## config.mk

```make
export PLATFORM = asap7
export DESIGN_NAME = pipeline_sequencer
export DESIGN_NICKNAME = d
export VERILOG_FILES = /design/src/rtl/pipeline_sequencer.sv
export SDC_FILE = /design/constraint.sdc
export NUM_CORES = 1
export LEC_CHECK = 0
export ABC_AREA = 1
export BUFFER_PORTS_ARGS = -buffer_cell BUFx4_ASAP7_75t_R
export CAP_MARGIN = 40
export CORE_UTILIZATION = 30
export CORNER = WC
export CTS_BUF_LIST = BUFx2_ASAP7_75t_R
export CTS_CLUSTER_DIAMETER = 40
export DETAILED_ROUTE_END_ITERATION = 10
export GPL_TIMING_DRIVEN = 0
export MAX_ROUTING_LAYER = M5
export REMOVE_ABC_BUFFERS = 1
export SYNTH_ARGS = -nofsm -noshare
export SYNTH_HDL_FRONTEND = slang
export SYNTH_SLANG_ARGS = --single-unit
```

## constraint.sdc

```tcl
# times in ps, capacitances in fF
create_clock -name clk -period 670 [get_ports clk]
set_input_delay 134 -clock clk [delete_from_list [all_inputs] [get_ports clk]]
set_output_delay 134 -clock clk [all_outputs]
set_load 1 [all_outputs]
```

## src/rtl/pipeline_sequencer.sv

```systemverilog
// ---------------------------------------------------------------------------
// pipeline_sequencer
// Hazard and sequencing control for a five-stage pipeline. It handles:
//   - load-use stalls
//   - jump and taken-branch flushes
//   - an iterative multiplier start/busy/HI-LO write-back tracker
//   - halt, with a drain of any multiply that is in flight
//
// Ports
//   clk              single clock, rising edge
//   rst              asynchronous active-low reset
//   ex_mem_read      instruction in EX is a load
//   ex_rt            destination register of that load
//   id_rs, id_rt     source registers of the instruction in ID
//   id_uses_rt       ID instruction reads rt
//   id_jump          ID holds J/JAL/JR
//   ex_branch_taken  branch in EX resolved taken
//   id_mult          ID holds MULT/MULTU
//   id_mult_signed   1 = MULT, 0 = MULTU
//   id_reads_hilo    ID reads HI or LO
//   id_halt          ID holds HALT
//   pc_en, ifid_en   PC and IF/ID update enables
//   ifid_flush       load a bubble into IF/ID
//   idex_flush       load a bubble into ID/EX
//   mul_go           one-cycle multiplier start pulse
//   mul_signed       signedness latched at the last start
//   mul_busy         multiply in flight
//   hilo_we          HI/LO write strobe
//   halted           core halted (left only through reset)
// ---------------------------------------------------------------------------
module pipeline_sequencer #(
  parameter int MUL_CYCLES = 32
) (
  input  logic       clk,
  input  logic       rst,
  input  logic       ex_mem_read,
  input  logic [4:0] ex_rt,
  input  logic [4:0] id_rs,
  input  logic [4:0] id_rt,
  input  logic       id_uses_rt,
  input  logic       id_jump,
  input  logic       ex_branch_taken,
  input  logic       id_mult,
  input  logic       id_mult_signed,
  input  logic       id_reads_hilo,
  input  logic       id_halt,
  output logic       pc_en,
  output logic       ifid_en,
  output logic       ifid_flush,
  output logic       idex_flush,
  output logic       mul_go,
  output logic       mul_signed,
  output logic       mul_busy,
  output logic       hilo_we,
  output logic       halted
);

  typedef enum logic [1:0] {
    S_RUN    = 2'd0,
    S_DRAIN  = 2'd1,
    S_HALTED = 2'd2
  } state_t;

  localparam logic [5:0] MCNT_LOAD = 6'(MUL_CYCLES - 1);

  state_t     state_r;
  state_t     state_s;
  logic       busy_r;
  logic [5:0] mcnt_r;
  logic       signed_r;

  logic       load_use_s;
  logic       mul_hz_s;
  logic       hilo_we_s;
  logic       mul_go_s;
  logic       pc_en_s;
  logic       ifid_en_s;
  logic       ifid_flush_s;
  logic       idex_flush_s;

  // Hazard terms; register 0 never carries a real dependency.
  assign load_use_s = ex_mem_read & (ex_rt != 5'd0) &
                      ((ex_rt == id_rs) | (id_uses_rt & (ex_rt == id_rt)));
  assign mul_hz_s   = busy_r & (id_mult | id_reads_hilo);
  assign hilo_we_s  = busy_r & (mcnt_r == 6'd0);

  // Next-state and pipeline control decode, priority branch > stall > jump.
  always_comb begin
    state_s      = state_r;
    pc_en_s      = 1'b0;
    ifid_en_s    = 1'b0;
    ifid_flush_s = 1'b0;
    idex_flush_s = 1'b0;
    mul_go_s     = 1'b0;
    case (state_r)
      S_RUN: begin
        mul_go_s = id_mult & ~busy_r & ~ex_branch_taken & ~load_use_s;
        if (ex_branch_taken) begin
          pc_en_s      = 1'b1;
          ifid_en_s    = 1'b1;
          ifid_flush_s = 1'b1;
          idex_flush_s = 1'b1;
        end else if (mul_hz_s || load_use_s) begin
          idex_flush_s = 1'b1;
        end else if (id_jump) begin
          pc_en_s      = 1'b1;
          ifid_en_s    = 1'b1;
          ifid_flush_s = 1'b1;
        end else begin
          pc_en_s   = 1'b1;
          ifid_en_s = 1'b1;
          // Halt is only honoured on an otherwise quiet cycle.
          if (id_halt) begin
            state_s = busy_r ? S_DRAIN : S_HALTED;
          end else begin
            state_s = S_RUN;
          end
        end
      end
      S_DRAIN: begin
        idex_flush_s = 1'b1;
        if (hilo_we_s) begin
          state_s = S_HALTED;
        end else begin
          state_s = S_DRAIN;
        end
      end
      S_HALTED: begin
        idex_flush_s = 1'b1;
      end
      default: begin
        idex_flush_s = 1'b1;
        state_s      = S_RUN;
      end
    endcase
  end

  // Control FSM state register.
  always_ff @(posedge clk or negedge rst) begin
    if (!rst) begin
      state_r <= S_RUN;
    end else begin
      state_r <= state_s;
    end
  end

  // Multiply tracker: start loads the counter, busy drops after the write strobe.
  always_ff @(posedge clk or negedge rst) begin
    if (!rst) begin
      busy_r   <= 1'b0;
      mcnt_r   <= 6'd0;
      signed_r <= 1'b0;
    end else if (mul_go_s) begin
      busy_r   <= 1'b1;
      mcnt_r   <= MCNT_LOAD;
      signed_r <= id_mult_signed;
    end else if (busy_r) begin
      if (mcnt_r == 6'd0) begin
        busy_r <= 1'b0;
      end else begin
        mcnt_r <= mcnt_r - 6'd1;
      end
    end
  end

  // The decode is combinational, so gate it with rst to hold every output low in reset.
  assign pc_en      = rst & pc_en_s;
  assign ifid_en    = rst & ifid_en_s;
  assign ifid_flush = rst & ifid_flush_s;
  assign idex_flush = rst & idex_flush_s;
  assign mul_go     = rst & mul_go_s;
  assign mul_signed = signed_r;
  assign mul_busy   = busy_r;
  assign hilo_we    = hilo_we_s;
  assign halted     = (state_r == S_HALTED);

endmodule

```

-- Word-level counts from Yosys, hierarchy flattened
Index checks and enable logic that the tools add are counted.
- flip-flop bits (word level): 10
- word-level logic and storage cells: 62
- add/subtract/negate cells: 1
- equality and inequality tests: 8
- mux-type cells: 24
- bitwise operators: 18
- reductions and logical operators: 7
- operator list (cell ; count):
    6-bit 2-to-1 mux ; 3
    1-bit 2-to-1 mux ; 14
    1-bit bitwise AND ; 12
    2-bit 2-to-1 mux ; 6
    5-bit == test ; 2
    2-bit inequality test (second input constant) ; 4
    6-bit logical NOT ; 1
    2-bit case mux with 3 select lines ; 1
    6-bit by 1-bit subtractor with 6-bit output (second input constant) ; 1
    5-bit nonzero test ; 1
    1-bit NOT ; 4
    4-bit AND reduction ; 1
    2-bit by 1-bit == test with 1-bit output (second input constant) ; 1
    2-bit == test (second input constant) ; 1
    2-bit logical NOT ; 1
    1-bit bitwise OR ; 2
    2-bit AND reduction ; 1
    2-bit nonzero test ; 1
    1-bit logical OR ; 1

-- Longest topological paths before layout
- depth after elaboration: 9
- gate-level depth with buffers: 8
- mapped depth without buffers: 8

-- Least setup slack after synthesis
OpenSTA, ideal clock, no wires.
- path type: input -> output
- start point: input id_rt[0]
- end point: output pc_en
- arrival: 352.6 ps
- data required time: 536.0 ps
- setup slack: 183.4 ps
- cell stages on the path: 7
- buffers on the path: 1
- cells stage by stage: XOR2x2 -> NOR2x2 -> NAND3x2 -> NAND2x1 -> AOI21x1 -> OA21x2 -> BUFx2
- cells in the longest elaborated chain, start to end: 9
- RTL lines (element ; line ; RTL):
    start: declaration ; 39 ; input logic [4:0] id_rt,
    5-bit == test ; 83 ; ((ex_rt == id_rs) | (id_uses_rt & (ex_rt == id_rt)));
    1-bit bitwise AND ; 83 ;
    1-bit bitwise OR ; 83 ;
    1-bit bitwise AND ; 82 ; assign load_use_s = ex_mem_read & (ex_rt != 5'd0) &
    1-bit logical OR ; 103 ; end else if (mul_hz_s || load_use_s) begin
    1-bit 2-to-1 mux (3 in series) ; - ;
    1-bit bitwise AND ; - ;
    end: declaration ; 47 ; output logic pc_en,
Every way passes these cells.

-- Final worst setup path
- start point: input ex_rt[0]
- end point: output mul_go
- cells in the longest elaborated chain, start to end: 8
- elaborated cells on any way between the ends: 11
- those cells by class: 2 x eq/ne; 1 x mux; 7 x bitwise; 1 x reduce/logical
- RTL lines (element ; line ; RTL):
    start: declaration ; 37 ; input logic [4:0] ex_rt,
    5-bit == test ; 83 ;
    1-bit bitwise AND ; 83 ;
    1-bit bitwise OR ; 83 ;
    1-bit bitwise AND * ; 82 ;
    1-bit NOT * ; 97 ; mul_go_s = id_mult & ~busy_r & ~ex_branch_taken & ~load_use_s;
    1-bit bitwise AND * ; 97 ;
    1-bit 2-to-1 mux * ; 95 ; case (state_r)
    1-bit bitwise AND * ; 171 ; assign mul_go = rst & mul_go_s;
    end: declaration ; 51 ; output logic mul_go,
Every way passes the cells marked *; elsewhere a longest branch is shown, timed or not.

==> run_results.csv <==
group,metric,value,unit
grt,first_global_vias,995,
routing,wl_m4,17,um
grt,grt_use_total,0.0574,
setup_path,cpPeakStageDelay,55,ps
timing,grt_setup_unrepaired,"no",
final_layout,fin_area,18.3,um^2
timing,fmax,1770,MHz
die,pin_count,34,
placed_design,place.gp.congestion,0.530,
timing,min_period_over_period,0.845,
setup_path,cp.arrival,432,ps
timing,slew_headroom,0.673,
cts,cts_resized,0,
worst_hold_path,min_path_type,"primary input to asynchronous set/reset pin",
setup_path,worstPathRequired,536,ps
cts,insertion_delay,58,ps
cts,cts_setup_buffers,0,
pwr,leakage,223,nW
die,dieArea,73.4,um^2
synth,yosys.area.top_type,"DFFASRHQNx1",
cts,cts_max_level,1,
placed_design,post_dp_cell_area,18.0,um^2
synth,synth-seq-cells,10,
routing,viasPerCell,4.94,
setup_path,slowest_stage,"XOR2x2",
die,die-height,8.57,um
synth,yosysWarningCount,1,
die,rows,24,
synth,syn_inst,99,
synth,netlist_top_cells_area,"DFFASRHQNx1 29%, XOR2x2 12%, AOI21x1 9.9%",
placed_design,dp_hpwl,215,um
cts,path_clk_slew,30,ps
timing,skew,3.72,ps
setup_path,cp-end-kind,"output pin",
final_layout,layout-drive-gt1-share,0.472,
setup_path,path_common_cell,"BUFx4",
pwr,power.density,1510,nW/um^2
status,outcome,"complete, no violations",
timing,setup_violations,0,
final_layout,fin_util,0.432,
final_layout,diodes,0,
routing,drt_iter0_markers,14,
grt,grt_max_degree,13,
timing,finalHoldViolCount,0,
setup_path,cp-start-kind,"primary input",
routing,drc,0,
synth,yosysSeqAreaShare,0.293,
final_layout,synthToLayoutAreaGrowth,41.5,%
die,dieWidth,8.57,um
pwr,ir_drop,0.356,mV
cts,hold_buffers,0,
final_layout,fill_cells,238,
setup_path,crit_chain,"BUFx4 > XOR2x2 > NOR2x2 > NAND3x2 > INVx2 > OAI21x1 > NAND2x2 > NOR2x1 > BUFx4",
synth,yosysUniqueCellTypes,23,
cts,clock_sinks,10,
placed_design,numPortBuffers,33,
routing,dr.pass1.iters,2,
timing,layout_min_cycle_time,566,ps
timing,finalSetupTns,0,ps
grt,grt_pass1_wl,423,um
final_layout,multiInputGateArea,8.24,um^2
grt,grt_overflow,0,
pwr,power,27.6,uW
routing,wl_m3,111,um
flow_run,cap_viol_max_count,0,
synth,avgSynthCellArea,0.131,um^2
cts,cts_tree,"done",
routing,wl,231,um
timing,maxSlewViolCount,0,
cts,cts_root_buf,"BUFx2",
setup_path,crit_fanout,5,
routing,wl_per_cell,1.20,um
final_layout,nets,170,
final_layout,final-seq-area,3.79,um^2
die,core_area,42.3,um^2
cts,clockBufferDepth,2,
synth,netlist.area_leader.share,0.293,
cts,cts_buffers,3,
setup_path,setup.worst_path.class,"primary input to output pin",
routing,ant_nets,0,
die,start_util,0.305,
routing,wl_m2,86,um
routing,vias,949,
timing,tightest_slew,105,ps
synth,syn_area,12.9,um^2
-- synthesized netlist by cell type --
cell type and instances:
NAND3x2 1, INVx2 1, NOR2x1 6, NAND2x1 5, BUFx2 1, INVx3 1, NAND3x1 1, INVx1 15
XNOR2x2 2, AND3x1 11, OR2x2 1, AND2x2 3, AND3x2 1, AOI22x1 1, OA21x2 5, OR3x1 1
TIEHIx1 1, NAND2x2 2, OAI21x1 5, DFFASRHQNx1 10, AOI21x1 11, XOR2x2 10, NOR2x2 4
-- cells in the final DEF (no fill, tap or decap), types with 2 or more instances in the layout --
master	instances
BUFx4	33
INVx1	15
AOI21x1	11
AND3x1	11
XOR2x2	10
DFFASRHQNx1	10
TIEHIx1	10
NOR2x1	6
NAND2x1	5
OA21x2	5
OAI21x1	5
NOR2x2	4
AND2x2	3
BUFx2	3
NAND2x2	2
XNOR2x2	2
INVx2	2
-- critical path: cells and delay by family --
family | cells | cell delay, ps
xor gates and xnor gates | 1 | 55
AOI/OAI and AO/OA | 1 | 45
and+or+nand+nor | 4 | 107
buffers and inverters | 3 | 89
-- worst paths after layout --
check | cells past startpoint | end | slack [ps] | start
worst max-delay path | 9 | mul_go | 104 | ex_rt[0]
worst min-delay path | 1 | mcnt_r[5]$_DFFE_PN0P_ | 76 | rst
worst max register to register | 7 | mcnt_r[3]$_DFFE_PN0P_ | 268 | mcnt_r[0]$_DFFE_PN0P_
worst min register to register | 1 | mcnt_r[2]$_DFFE_PN0P_ | 94 | mcnt_r[2]$_DFFE_PN0P_
max in group asynchronous | 1 | state_r[0]$_DFFE_PN0P_ | 574 | rst
min in group clk | 1 | mcnt_r[2]$_DFFE_PN0P_ | 94 | mcnt_r[2]$_DFFE_PN0P_
-- area by class of cell --
cell class	count	share of cell area
Sequential cell	10	0.207
Tap cell	48	0.0765
Clock inverter	1	0.00319
Timing Repair Buffer	33	0.184
Tie cell	10	0.0239
Multi-Input combinational cell	70	0.450
Clock buffer	3	0.0120
Inverter	17	0.0430
-- state kept, by name, summed over array words and instances (netlist names) --
| name | count |
|---|---|
| state_r | 2 |
| mul_signed | 1 |
| mcnt_r | 6 |
| mul_busy | 1 |
-- report_power, final --
group	internal, mW	switching [mW]
clock network	0.00387	0.00472
registers	0.0101	0
logic	0.00507	0.00359
-- logic make-up (layout without fill, tap and decap cells) --
group,count (synthesis),count (layout),share of synthesized area
flip-flops,10,10,0.293
buffers and inverters,18,54,0.0665
XOR/XNOR,12,12,0.149
AND/OR/NAND/NOR,36,36,0.293
AO/OA/AOI/OAI,22,22,0.195
other,1,10,0.00338
-- routing by layer --
layer | share of wire | global-route usage | vias to the layer above
M7 | 0 | - | -
M6 | 0 | - | 0
M5 | 0.069 | 0.0299 | 0
M4 | 0.074 | 0.0187 | 19
M3 | 0.48 | 0.0823 | 47
M2 | 0.37 | 0.0868 | 489
M1 | - | - | 394
-- through the flow --
stage,cells,setup WS [ps],hold WS (ps)
6_report,192,104,76.3
5_1_grt,192,94.3,73.5
4_1_cts,192,100,75.8
3_5_place_dp,188,100,95.3
3_3_place_gp,188,102,92.7
2_1_floorplan,107,193,88.6
Power figures use the tool's default switching activity.
